`src/rtl/swt16_pkg.sv`:
```
// swt16 shared definitions: default widths, PC step and the fetch-entry payload.
package swt16_pkg;

  localparam int unsigned DEF_WORD_WIDTH = 16;
  localparam int unsigned DEF_ADDR_WIDTH = 12;
  localparam int unsigned PC_INCR        = DEF_WORD_WIDTH / 8;

  // One fetched instruction together with the byte address it came from
  typedef struct packed {
    logic [DEF_WORD_WIDTH-1:0] instr;
    logic [DEF_ADDR_WIDTH-1:0] pc;
  } fetch_entry_t;

endpackage

```
`src/rtl/fetch_buf.sv`:
```
// fetch_buf: 2-entry FIFO of fetch entries; flush empties it, reset also clears storage.
module fetch_buf
  import swt16_pkg::*;
#(
  parameter type entry_t = fetch_entry_t
) (
  input  logic       clock,
  input  logic       reset,
  input  logic       push,
  input  entry_t     push_entry,
  input  logic       pop,
  input  logic       flush,
  output entry_t     head,
  output logic       empty,
  output logic [1:0] count
);

  entry_t     mem [2];
  logic       rd_ptr;
  logic       wr_ptr;
  logic [1:0] cnt;

  // Storage, pointers and occupancy; flush drops contents without clearing them
  always_ff @(posedge clock) begin
    if (reset) begin
      mem[0] <= '0;
      mem[1] <= '0;
      rd_ptr <= 1'b0;
      wr_ptr <= 1'b0;
      cnt    <= 2'd0;
    end else if (flush) begin
      rd_ptr <= 1'b0;
      wr_ptr <= 1'b0;
      cnt    <= 2'd0;
    end else begin
      if (push) begin
        mem[wr_ptr] <= push_entry;
        wr_ptr      <= ~wr_ptr;
      end
      if (pop) begin
        rd_ptr <= ~rd_ptr;
      end
      cnt <= cnt + 2'(push) - 2'(pop);
    end
  end

  assign head  = mem[rd_ptr];
  assign empty = (cnt == 2'd0);
  assign count = cnt;

endmodule

```
`src/rtl/fetch_unit.sv`:
```
// fetch_unit: swt16 instruction fetch. Issues byte addresses to program memory,
// captures the word one cycle later into a 2-entry buffer and presents it to
// decode over valid/ready. Redirects flush everything and restart at the target.
// Optional macro FETCH_STATS_EN adds transfer and stall counters.
module fetch_unit
  import swt16_pkg::*;
#(
  parameter int unsigned WORD_WIDTH = DEF_WORD_WIDTH,
  parameter int unsigned ADDR_WIDTH = DEF_ADDR_WIDTH,
  parameter int unsigned RESET_PC   = 0
) (
  input  logic                  clock,
  input  logic                  reset,
  output logic [ADDR_WIDTH-1:0] out_pmem_addr,
  input  logic [WORD_WIDTH-1:0] in_pmem_word,
  input  logic                  in_redirect,
  input  logic [ADDR_WIDTH-1:0] in_redirect_pc,
  output logic                  out_valid,
  input  logic                  in_ready,
  output logic [WORD_WIDTH-1:0] out_instr,
  output logic [ADDR_WIDTH-1:0] out_instr_pc
`ifdef FETCH_STATS_EN
  ,
  output logic [15:0]           out_fetch_cnt,
  output logic [15:0]           out_stall_cnt
`endif
);

  localparam int unsigned PC_STEP = WORD_WIDTH / 8;

  typedef struct packed {
    logic [WORD_WIDTH-1:0] instr;
    logic [ADDR_WIDTH-1:0] pc;
  } entry_t;

  logic [ADDR_WIDTH-1:0] fetch_pc;
  logic [ADDR_WIDTH-1:0] inflight_pc;
  logic                  inflight_valid;

  logic                  buf_empty;
  logic [1:0]            buf_count;
  entry_t                buf_head;

  logic                  pop_c;
  logic                  push_c;
  logic                  issue_c;
  logic [2:0]            level_c;
  logic [ADDR_WIDTH-1:0] target_c;
  entry_t                push_entry_c;

  // Handshake, capture and issue decisions; issue only if the buffer cannot overflow
  always_comb begin
    pop_c              = ~buf_empty & in_ready;
    push_c             = inflight_valid & ~in_redirect;
    level_c            = 3'(buf_count) + 3'(inflight_valid) - 3'(pop_c);
    issue_c            = ~in_redirect & (level_c < 3'd2);
    target_c           = in_redirect_pc & ~ADDR_WIDTH'(1);
    push_entry_c       = '0;
    push_entry_c.instr = in_pmem_word;
    push_entry_c.pc    = inflight_pc;
  end

  // Fetch PC and in-flight tracking; redirect outranks issue
  always_ff @(posedge clock) begin
    if (reset) begin
      fetch_pc       <= ADDR_WIDTH'(RESET_PC);
      inflight_pc    <= '0;
      inflight_valid <= 1'b0;
    end else if (in_redirect) begin
      fetch_pc       <= target_c;
      inflight_valid <= 1'b0;
    end else if (issue_c) begin
      fetch_pc       <= fetch_pc + ADDR_WIDTH'(PC_STEP);
      inflight_pc    <= fetch_pc;
      inflight_valid <= 1'b1;
    end else begin
      inflight_valid <= 1'b0;
    end
  end

  fetch_buf #(
    .entry_t (entry_t)
  ) u_buf (
    .clock      (clock),
    .reset      (reset),
    .push       (push_c),
    .push_entry (push_entry_c),
    .pop        (pop_c),
    .flush      (in_redirect),
    .head       (buf_head),
    .empty      (buf_empty),
    .count      (buf_count)
  );

  assign out_pmem_addr = fetch_pc;
  assign out_valid     = ~buf_empty;
  assign out_instr     = buf_head.instr;
  assign out_instr_pc  = buf_head.pc;

`ifdef FETCH_STATS_EN
  // Completed transfers and back-pressured cycles, both wrapping at 16 bits
  always_ff @(posedge clock) begin
    if (reset) begin
      out_fetch_cnt <= 16'd0;
      out_stall_cnt <= 16'd0;
    end else begin
      if (pop_c && !in_redirect) begin
        out_fetch_cnt <= out_fetch_cnt + 16'd1;
      end
      if (!buf_empty && !in_ready) begin
        out_stall_cnt <= out_stall_cnt + 16'd1;
      end
    end
  end
`endif

endmodule

```
`config.mk`:
```
export PLATFORM = ihp-sg13g2
export DESIGN_NAME = fetch_unit
export DESIGN_NICKNAME = d
export VERILOG_FILES = /design/src/rtl/swt16_pkg.sv /design/src/rtl/fetch_buf.sv /design/src/rtl/fetch_unit.sv
export SDC_FILE = /design/constraint.sdc
export NUM_CORES = 1
export LEC_CHECK = 0
export ABC_AREA = 1
export BUFFER_PORTS_ARGS = -buffer_cell sg13g2_buf_2
export CAP_MARGIN = 30
export CORE_AREA = 18 18 131 134
export CTS_CLUSTER_SIZE = 6
export DETAILED_ROUTE_END_ITERATION = 8
export DIE_AREA = 0 0 149 152
export PLACE_DENSITY = 0.88
export SLEW_MARGIN = 20
export SYNTH_ARGS = -nofsm -noshare
export SYNTH_HDL_FRONTEND = slang
export SYNTH_SLANG_ARGS = --single-unit
```
`constraint.sdc`:
```
create_clock -name clock -period 1.4 [get_ports clock]
set_input_delay 0.07 -clock clock [delete_from_list [all_inputs] [get_ports clock]]
set_output_delay 0.07 -clock clock [all_outputs]
set_load 0.02 [all_outputs]
```
## Word-level counts from Yosys, hierarchy flattened

Memories as Yosys holds them, arrays and structs flattened. A register that Yosys moved wholly into a read port is not among the register bits.
Cells that the tools add are included.

- Register bits: 29
- Bits in latches: 0
- RAM bits: 56
- Bits in read-only memories: 0
- Input bits: 32
- Output and inout bits: 41
- Logic and storage cells: 40
- Memories kept: 1

Memories:

| name | words | bits a word | read ports | clocked after Yosys merged registers in | wr ports | line | source |
|---|---|---|---|---|---|---|---|
| u_buf.mem | 2 | 28 | 1 | 1 | 2 | fetch_buf.sv:18 | `entry_t mem [2];` |

- $add $sub $neg: 5
- Multiply operators: 0
- Div/mod/pow operators: 0
- Order comparisons: 1
- Equality and inequality tests: 0
- Shifts and indexed selects: 0
- Mux-type cells: 14
- Bitwise logic cells: 7
- Reduce and logical (&&, ||, !) cells: 5

Operator list:

| cell | count |
|---|---|
| 28-bit two-way mux | 1 |
| 28-bit OR reduction | 1 |
| 12-bit two-way mux | 2 |
| 12-bit by 2-bit adder with 12-bit output (second input constant) | 1 |
| 1-bit two-way mux | 11 |
| 1-bit inverter | 4 |
| 2-bit by 1-bit adder with 3-bit output | 1 |
| 1-bit bitwise AND | 3 |
| 3-bit by 2-bit less-than comparator with 1-bit output (second input constant) | 1 |
| 3-bit by 1-bit subtractor with 3-bit output | 1 |
| 2-bit by 1-bit adder with 2-bit output | 1 |
| 2-bit logical NOT | 1 |
| 2-bit AND reduction | 1 |
| 2-bit nonzero test | 1 |
| 2-bit OR reduction | 1 |
| 2-bit by 1-bit subtractor with 2-bit output | 1 |

## Longest topological paths before layout

Gate-level depths: netlist of the first run.

- Word-level depth: 8
- Mapped depth: 11
- Gate-level depth less buffers: 11

## Hierarchy

Synthesis of the first run repeated with hierarchy kept, for this count alone.

- Cells, all modules: 476
- Area total of the unflattened synthesis: 7348.0 um^2

By module, submodules not included:

| module | times used | cells each | area an instance (um^2) | sequential area each (um^2) |
|---|---|---|---|---|
| fetch_buf | 1 | 336 | 5209.1 | 2988.3 |
| fetch_unit | 1 | 140 | 2138.8 | 1126.7 |

## Worst setup path before layout of the first run

OpenSTA, ideal clock, no wires.

- Kind: register to register
- Start point: register fetch_pc[1] (netlist: out_pmem_addr[1])
- End point: register fetch_pc[11] (netlist: out_pmem_addr[11])
- Setup time: 0.124 ns
- Arrival time: 1.026 ns
- Required time: 1.276 ns
- Path slack: 0.250 ns
- Cell stages (with the launch flop): 9
- Path buffers: 0
- Period minus slack after synthesis: 1.150 ns
- Cells stage by stage: dfrbpq_1 -> nand2_2 -> nor3_2 -> nand3_1 -> nor3_2 -> nand3_1 -> nand2_1 -> nor2b_1 -> nor2_1

- Cells in the longest elaborated chain, start to end: 3

RTL lines:

| element | line | source |
|---|---|---|
| start, declared | fetch_unit.sv:36 | `logic [ADDR_WIDTH-1:0] fetch_pc;` |
| start signal, assigned | fetch_unit.sv:66 | `fetch_pc <= ADDR_WIDTH'(RESET_PC);` |
| start signal, assigned | fetch_unit.sv:70 | `fetch_pc <= target_c;` |
| start signal, assigned | fetch_unit.sv:73 | `fetch_pc <= fetch_pc + ADDR_WIDTH'(PC_STEP);` |
| 12-bit by 2-bit adder with 12-bit output | fetch_unit.sv:73 |  |
| 12-bit two-way mux | fetch_unit.sv:72 | `end else if (issue_c) begin` |
| 12-bit two-way mux | fetch_unit.sv:69 | `end else if (in_redirect) begin` |

Every way passes these cells. The select of a mux whose other input is x is not followed.
A chain may end at the register's enable or synchronous reset.

==> results.json, run 1 <==
{
  "synthCells": 452,
  "maxCapViolations": 0,
  "finalSetupTns_ns": 0,
  "cts_buffers": 17,
  "crit_slowest_cell": "dfrbpq_1",
  "tightest_slew_ns": 0.193,
  "synth_top_area_share": 0.579,
  "h-tree-depth": 4,
  "ys_seq_area_frac": 0.579,
  "max_freq_ghz": 0.768,
  "drv_slew": 0,
  "wl_per_cell_um": 19.2,
  "status": "finished, violations left",
  "synthTopCellsByCount": "nand2_1 (104), o21ai_1 (97), dfrbpq_1 (82)",
  "avgSynthCellArea_um2": 15.3,
  "row_count": 30,
  "netlist_area_mm2": 0.00694,
  "routed_wl_um": 12800,
  "grt_pass1_wl_um": 20600,
  "grt_overflow": 0,
  "vias": 3392,
  "rsz0062_at_grt": "no",
  "dieArea_mm2": 0.0226,
  "power_frac_comb": 0.064,
  "crit_path_frequent_cell": "buf_1",
  "antenna_left": 0,
  "skew_ns": 0.00253,
  "area_growth_pct": 31.3,
  "grt_max_degree": 17,
  "synth_cell_types": 26,
  "worstPathMaxFanout": 8,
  "drive_gt1_frac": 0.147,
  "slew_headroom": 0.923,
  "clk_pin_slew_ns": 0.03,
  "hp-class": "primary input to register",
  "crit_arrival_ns": 1.23,
  "clock_path_buffers": 2,
  "fp.coreArea_mm2": 0.0127,
  "yosysWarnings": 1,
  "crit_path_start_kind": "register",
  "clock_power_share": 0.294,
  "p_leak_nw": 279,
  "setup_viol": 0,
  "cp-end-kind": "output pin",
  "period_needed_ns": 1.30,
  "final_util": 0.715,
  "p_int_mw": 4.28,
  "violations": "max-fanout violations",
  "die_w_um": 149,
  "yosys.area.top_type": "dfrbpq_1",
  "crit_chain": "buf_1 > buf_1 > nand2_1 > o21ai_1 > buf_2",
  "drt_first_pass_iters": 4,
  "switching_share": 0.163,
  "synth_most_common_cell": "nand2_1",
  "clock_sinks": 82,
  "place_hpwl_um": 9690,
  "p_switching_mw": 0.834,
  "grt_pass1_vias": 3417,
  "power_density_mw_per_mm2": 562,
  "fin_nets": 688,
  "drc": 0,
  "root_buffer": "buf_4",
  "synth.top_cells.by_area": "dfrbpq_1 (58%), o21ai_1 (13%), nand2_1 (11%)",
  "ir_drop_mv": 4.65,
  "drv_fanout": 1,
  "dieHeight_um": 152,
  "antenna_found_initial": 0,
  "initial_utilization": 0.545,
  "routabilityCongestion": 0.507,
  "seq_power_share": 0.643,
  "track_usage": 0.0789,
  "taps": 0,
  "ys.flop_type": "dfrbpq_1",
  "antenna_cells": 0,
  "max_stage_delay_ns": 0.21,
  "insertion_delay_ns": 0.33,
  "fin_crit_sh": 0.930,
  "worstSetupPathType": "register to output pin",
  "drtIter0Drc": 175,
  "boundaryPins": 73,
  "ys_ff_latch": 82,
  "place.port_buffers": 69,
  "hold_violations": 0,
  "routed_via_density": 5.08,
  "worstPathRequired_ns": 1.33,
  "cts_tree": "built"
}
routing by layer:
layer / up-vias / share of wire / track usage / routed length (µm)
Metal1: 1840 / - / - / -
Metal2: 1470 / 0.54 / 0.207 / 6980
Metal3: 82 / 0.42 / 0.118 / 5400
Metal4: 0 / 0.035 / 0 / 445
Metal5: - / 0 / 0 / 0
repair_timing:
action	in CTS	in global routing
hold endpoints to repair	44	0
resized for setup	0	1
hold buffers	26	0
setup endpoints to repair	0	1
setup buffers	0	0
worst paths after layout:
kind              slack (ns)  depth (start not counted)           start               end
hold reg to reg         0.29                          2  inflight_pc[4]   u_buf.mem[0][4]
setup / recovery         0.1                          5        register   out_instr_pc[9]
setup reg to reg        0.12                          8  u_buf.count[0]  out_pmem_addr[1]
hold / removal          0.02                          4        in_ready    u_buf.count[1]
metrics by stage:
step | setup WS (ns) | hold slack (ns) | cells | area [µm²] | power [mW]
CTS | 0.0911 | 0.00381 | 668 | 9100 | 5.14
global placement | 0.266 | 0.243 | 611 | 8210 | 3.58
global route | 0.0306 | 0.00251 | 668 | 9100 | 5.29
detailed placement | 0.180 | 0.246 | 611 | 8210 | 3.59
finish | 0.0974 | 0.0242 | 668 | 9100 | 5.11
floorplan | 0.250 | 0.169 | 534 | 7530 | 3.48
layout make-up:
class	count	area, µm²
Inverter	76	419
Clock inverter	14	76.2
Fill cell	596	3630
Sequential cell	82	4020
Timing Repair Buffer	125	1270
Clock buffer	17	392
Multi-Input combinational cell	270	2320
Tie cell	84	610
critical path, delay by kind of cell, from the launching register on:
family | cells | cell delay (ns)
buffers and inverters | 3 | 0.49
DFF | 1 | 0.21
and+or+nand+nor | 1 | 0.12
AOI/OAI and AO/OA | 1 | 0.08
state kept, by name, indices dropped and copies added (netlist names), named ones only:
register / cells
u_buf.mem: 54
inflight_pc: 11
out_pmem_addr: 11
u_buf.count: 2
inflight_valid: 1
u_buf.rd_ptr: 1
u_buf.wr_ptr: 1
cell usage in the layout (no fill, tap or decap), types with 3 or more instances in the layout:
cell type	n
tiehi	82
nor3_1	4
nand2_2	3
buf_1	29
nand3_1	9
a21oi_1	22
dlygate4sd3_1	26
xor2_1	3
nor2_1	10
a22oi_1	7
o21ai_1	97
buf_2	70
dfrbpq_1	82
buf_8	16
inv_2	3
inv_1	87
nand2_1	103
power groups by stage:
stage	sequential [mW]	clock, mW	combinational, mW
after floorplan	3.32	0	0.159
after global placement	3.31	0	0.265
after detailed placement	3.32	0	0.274
after CTS	3.28	1.54	0.321
after global routing	3.29	1.64	0.362
final	3.29	1.50	0.326
logic make-up after synthesis:
family	count (synthesis)	synth area share
and+or+nand+nor	138	0.155
AOI/OAI and AO/OA	128	0.170
xor gates and xnor gates	4	0.00837
buffers and inverters	98	0.0848
other	2	0.00209
DFF	82	0.579
Power figures use the tool's default switching activity.
==> run 2, diff against run 1 <==
--- a/config.mk
+++ b/config.mk
@@ -8,11 +8,13 @@
 export ABC_AREA = 1
 export BUFFER_PORTS_ARGS = -buffer_cell sg13g2_buf_2
 export CAP_MARGIN = 30
-export CORE_AREA = 18 18 131 134
+export CELL_PAD_IN_SITES_DETAIL_PLACEMENT = 1
+export CELL_PAD_IN_SITES_GLOBAL_PLACEMENT = 1
+export CORE_AREA = 18 18 145 148
 export CTS_CLUSTER_SIZE = 6
 export DETAILED_ROUTE_END_ITERATION = 8
-export DIE_AREA = 0 0 149 152
-export PLACE_DENSITY = 0.88
+export DIE_AREA = 0 0 163 166
+export PLACE_DENSITY = 0.89
 export SLEW_MARGIN = 20
 export SYNTH_ARGS = -nofsm -noshare
 export SYNTH_HDL_FRONTEND = slang
==> run 2 against run 1 <==
Compared with the run above: the run still ends with max-fanout violations unresolved; die area grew 19%; total power grew 0.87%; count of clock-buffer cells in the layout is the same; worst hold slack lost 0.0023 ns; clock skew is essentially flat; routed wire length grew 16%; cell area grew 0.88%; maximum frequency grew 1.7%; sequential power is essentially flat; via count grew 2.5%; critical path type unchanged; largest cell class unchanged; largest power group unchanged; highest routed layer unchanged.
==> results.json, run 2 (synthesis results as in run 1) <==
{
  "holdPathStages": 4,
  "ir_drop_mv": 10.3,
  "cp-end-kind": "output pin",
  "drtIter0Drc": 156,
  "timing.rr.end": "out_pmem_addr[11]",
  "hp-class": "primary input to register",
  "cts_buffers": 17,
  "setup_viol": 0,
  "dp_cells": 611,
  "tightest_slew_ns": 0.214,
  "die_w_um": 163,
  "place.port_buffers": 69,
  "min_from": "reset",
  "final_common_cell": "nand2_1",
  "dp_slack_ns": 0.113,
  "power_density_mw_per_mm2": 562,
  "fin_nets": 696,
  "taps": 0,
  "drv_slew": 0,
  "placed_area_mm2": 0.00821,
  "routed_wl_um": 14900,
  "max_stage_delay_ns": 0.28,
  "crit_slowest_cell": "dfrbpq_1",
  "root_buffer": "buf_4",
  "r2r_cells": 8,
  "fill_cells": 1135,
  "setup_ws_ns": 0.120,
  "clock_path_buffers": 2,
  "routabilityCongestion": 0.494,
  "drc": 0,
  "vias": 3478,
  "hold_end": "u_buf.mem[1][6]",
  "finalInstanceArea_mm2": 0.00918,
  "stdcell_count": 676,
  "cts_tree": "built",
  "place_hpwl_um": 11000,
  "hold_violations": 0,
  "crit_path_frequent_cell": "buf_2",
  "violations": "max-fanout violations",
  "h-tree-depth": 4,
  "antenna_left": 0,
  "fp.coreArea_mm2": 0.0163,
  "finalSetupTns_ns": 0,
  "wl_per_cell_um": 22.0,
  "slew_headroom": 0.915,
  "largest-register": "u_buf.mem",
  "insertion_delay_ns": 0.34,
  "grt_pass1_wl_um": 23700,
  "dieHeight_um": 166,
  "reg2reg_slack_ns": 0.12,
  "period_needed_ns": 1.28,
  "clk_pin_slew_ns": 0.03,
  "maxCapViolations": 0,
  "track_usage": 0.0759,
  "status": "finished, violations left",
  "row_count": 34,
  "antenna_found_initial": 0,
  "drive_gt1_frac": 0.155,
  "fin_crit_sh": 0.914,
  "initial_utilization": 0.426,
  "max_freq_ghz": 0.781,
  "worstSetupPathType": "register to output pin",
  "drv_fanout": 1,
  "p_leak_nw": 424,
  "antenna_cells": 0,
  "drt_first_pass_iters": 6,
  "layout_common_cells": "nand2_1 (103), o21ai_1 (97), inv_1 (86)",
  "grt_max_degree": 17,
  "grt_pass1_vias": 3751,
  "crit_chain": "buf_2 > buf_2 > nand2_1 > o21ai_1 > buf_2",
  "routed_via_density": 5.14,
  "clock_sinks": 82,
  "r2r_start": "out_pmem_addr[2]",
  "worstPathMaxFanout": 8,
  "grt_overflow": 0,
  "wl_metal3_um": 5850,
  "wl_metal4_um": 321,
  "largest_reg_flops": 54,
  "crit_arrival_ns": 1.21,
  "worstPathRequired_ns": 1.33,
  "boundaryPins": 73,
  "skew_ns": 0.00235,
  "metal2Wirelength_um": 8700,
  "area_growth_pct": 32.4,
  "crit_path_start_kind": "register",
  "dieArea_mm2": 0.0271
}
-- run 2: cell types whose count changed in the layout (fill, tap and decap cells not counted) --
cell	delta
buf_1	+3
buf_2	+4
dfrbpq_2	+2
dlygate4sd3_1	+1
inv_1	-1
dfrbpq_1	-2
inv_2	+1
-- run 2: area by class of cell --
cell class | count | area, µm² | area share
repair buffers | 133 | 1340 | 0.146
multi-input cells | 270 | 2320 | 0.253
clock buffers | 17 | 392 | 0.0427
tie cells | 84 | 610 | 0.0664
clock inverters | 14 | 76.2 | 0.00830
inverters | 76 | 421 | 0.0458
flip-flops and latches | 82 | 4020 | 0.438
-- run 2: stage by stage --
stage	hold slack, ns	total power, mW	utilization
final	0.0218	5.16	0.564
after floorplan	0.169	3.48	-
after global placement	0.241	3.59	0.504
after CTS	0.00111	5.18	0.559
after global routing	0.0153	5.34	0.564
after detailed placement	0.252	3.60	0.504
-- run 2: metal layers --
metal	vias to the layer above	track usage	part of all wire
Metal5	-	0	0
Metal4	0	0.00147	0.022
Metal2	1556	0.204	0.58
Metal3	61	0.108	0.39
Metal1	1861	-	-
-- run 2: repair_timing --
action / in CTS / in global routing
setup buffers: 0 / 7
endpoints found under the hold margin: 42 / 1
gates resized for setup: 0 / 9
hold buffers: 26 / 1
setup endpoints to repair: 0 / 24
-- run 2: power by group --
| group | internal, mW | switching, mW |
|---|---|---|
| logic | 0.139 | 0.202 |
| registers | 3.25 | 0.0331 |
| clock network | 0.893 | 0.637 |
| total | 4.28 | 0.872 |
-- run 2: how the worst max path moves through the flow --
stage / slack [ns] / endpoint / depth (start not counted)
after floorplan: 0.25 / out_pmem_addr[11] / 8
after global placement: 0.21 / inflight_pc[3] / 9
after detailed placement: 0.11 / inflight_pc[5] / 9
after CTS: 0.0009 / out_instr[11] / 5
after global routing: -0.01 / out_pmem_addr[11] / 8
final: 0.12 / out_instr[3] / 5
-- run 2: critical path, delay by kind of cell, from the launching register on --
family          cells  cell delay [ns]
simple gates        1             0.08
flops               1             0.28
compound gates      1             0.06
buf+inv             3             0.44
==> run 3, diff against run 2 <==
--- a/config.mk
+++ b/config.mk
@@ -14,7 +14,7 @@
 export CTS_CLUSTER_SIZE = 6
 export DETAILED_ROUTE_END_ITERATION = 8
 export DIE_AREA = 0 0 163 166
-export PLACE_DENSITY = 0.89
+export PLACE_DENSITY = 0.85
 export SLEW_MARGIN = 20
 export SYNTH_ARGS = -nofsm -noshare
 export SYNTH_HDL_FRONTEND = slang
==> run 3 against run 2 <==
Compared with the run above: the flow still finishes with violations (max-fanout violations); clock power about the same; global-route usage decreased by 0.21 points; total power decreased by 0.45%; sequential cell count unchanged; cell count decreased by 0.44%; sequential power about the same; count of clock-buffer cells in the layout unchanged; via count decreased by 1.8%; core utilization decreased by 0.28 points; critical path type unchanged; critical endpoint is now out_instr[15]; largest cell class unchanged; largest power group unchanged; highest routed layer unchanged.
==> results.json, run 3 (synthesis results as in run 1) <==
{
  "status": "finished, violations left",
  "violations": "max-fanout violations",
  "layout_common_cells": "nand2_1 (104), o21ai_1 (97), inv_1 (87)",
  "routabilityCongestion": 0.502,
  "seq_power_share": 0.640,
  "insertion_delay_ns": 0.34,
  "final_util": 0.561,
  "drc": 0,
  "crit_path_frequent_cell": "buf_1",
  "boundaryPins": 73,
  "dp_cells": 616,
  "die_w_um": 163,
  "drt_first_pass_iters": 4,
  "max_stage_delay_ns": 0.21,
  "switching_share": 0.166,
  "clk_pin_slew_ns": 0.04,
  "grt_overflow": 0,
  "rsz0062_at_grt": "no",
  "power_frac_comb": 0.065,
  "p_int_mw": 4.28,
  "drv_fanout": 1,
  "antenna_found_initial": 0,
  "finalSetupTns_ns": 0,
  "track_usage": 0.0738,
  "h-tree-depth": 4,
  "p_switching_mw": 0.855,
  "root_buffer": "buf_4",
  "grt_pass1_wl_um": 23400,
  "cts_tree": "built",
  "initial_utilization": 0.426,
  "dieHeight_um": 166,
  "clock_path_buffers": 2,
  "antenna_left": 0,
  "vias": 3415,
  "critical_path.top_delay_family": "buffers and inverters",
  "row_count": 34,
  "routed_wl_um": 14100,
  "hold_violations": 0,
  "crit_arrival_ns": 1.20,
  "clock_sinks": 82,
  "slew_headroom": 0.914,
  "fin_nets": 693,
  "drive_gt1_frac": 0.146,
  "crit_path_start_kind": "register",
  "grt_pass1_vias": 3792,
  "cp-end-kind": "output pin",
  "drv_slew": 0,
  "wl_per_cell_um": 20.9,
  "hp-class": "primary input to register",
  "dieArea_mm2": 0.0271,
  "p_total_mw": 5.13,
  "cts_buffers": 17,
  "clock_power_share": 0.296,
  "place_hpwl_um": 10700,
  "max_freq_ghz": 0.787,
  "area_growth_pct": 31.8,
  "worstSetupPathType": "register to output pin",
  "tightest_slew_ns": 0.215,
  "crit_chain": "buf_1 > buf_1 > nand2_1 > o21ai_1 > buf_2",
  "largest_reg_flops": 54,
  "worstPathRequired_ns": 1.33,
  "setup_viol": 0,
  "place.port_buffers": 69,
  "skew_ns": 0.00553,
  "antenna_cells": 0,
  "p_leak_nw": 421,
  "largest-register": "u_buf.mem",
  "stdcell_count": 673,
  "power_density_mw_per_mm2": 562,
  "drtIter0Drc": 130,
  "routed_via_density": 5.07,
  "grt_max_degree": 17,
  "crit_buf_inv": 3,
  "fp.coreArea_mm2": 0.0163,
  "crit_slowest_cell": "dfrbpq_1",
  "taps": 0,
  "period_needed_ns": 1.27,
  "final_common_cell": "nand2_1",
  "fin_crit_sh": 0.908,
  "ir_drop_mv": 25.2,
  "maxCapViolations": 0,
  "worstPathMaxFanout": 8
}
run 3: repair_timing:
| item | in CTS | in global routing |
|---|---|---|
| setup endpoints to repair | 0 | 3 |
| hold buffers | 26 | 0 |
| setup buffers | 0 | 0 |
| resized for setup | 0 | 1 |
| endpoints found under the hold margin | 42 | 0 |
run 3: tightest hold or removal path, cell delays in order:
cell	delay [ns]
buf_2	0.07
o21ai_1	0.08
inv_1	0.04
a21oi_1	0.06
run 3: final cells by class:
| type | instances | area (µm²) |
|---|---|---|
| fillers | 1149 | 7150 |
| repair buffers | 130 | 1310 |
| clock inverters | 14 | 76.2 |
| flip-flops and latches | 82 | 4020 |
| tie cells | 84 | 610 |
| clock buffers | 17 | 392 |
| inverters | 76 | 419 |
| multi-input cells | 270 | 2320 |
run 3: final timing paths:
path / startpoint / to / slack [ns] / depth (start not counted)
hold reg to reg: inflight_pc[6] / u_buf.mem[0][6] / 0.28 / 2
hold / removal: in_ready / u_buf.count[0] / 0.02 / 4
setup / recovery: register / out_instr[15] / 0.13 / 5
setup reg to reg: out_pmem_addr[2] / out_pmem_addr[11] / 0.17 / 8
run 3: stage by stage:
step | cell area, µm² | worst slack (ns) | hold slack, ns
6_report | 9140 | 0.129 | 0.0188
5_1_grt | 9140 | 0.00202 | 0.0107
4_1_cts | 9140 | 0.0690 | 0.00660
3_5_place_dp | 8240 | 0.158 | 0.247
3_3_place_gp | 8240 | 0.241 | 0.242
2_1_floorplan | 7530 | 0.250 | 0.169
run 3: layer usage:
| layer | routed length [µm] | global-route usage | vias up |
|---|---|---|---|
| Metal5 | 0 | 0 | - |
| Metal4 | 159 | 0 | 0 |
| Metal3 | 6010 | 0.114 | 33 |
| Metal2 | 7900 | 0.189 | 1525 |
| Metal1 | - | - | 1857 |
run 3: power by group through the flow:
stage | clock network [mW] | logic (mW) | registers [mW]
after global routing | 1.66 | 0.374 | 3.29
after detailed placement | 0 | 0.282 | 3.32
after global placement | 0 | 0.272 | 3.32
final | 1.52 | 0.333 | 3.28
after floorplan | 0 | 0.159 | 3.32
after CTS | 1.55 | 0.330 | 3.28
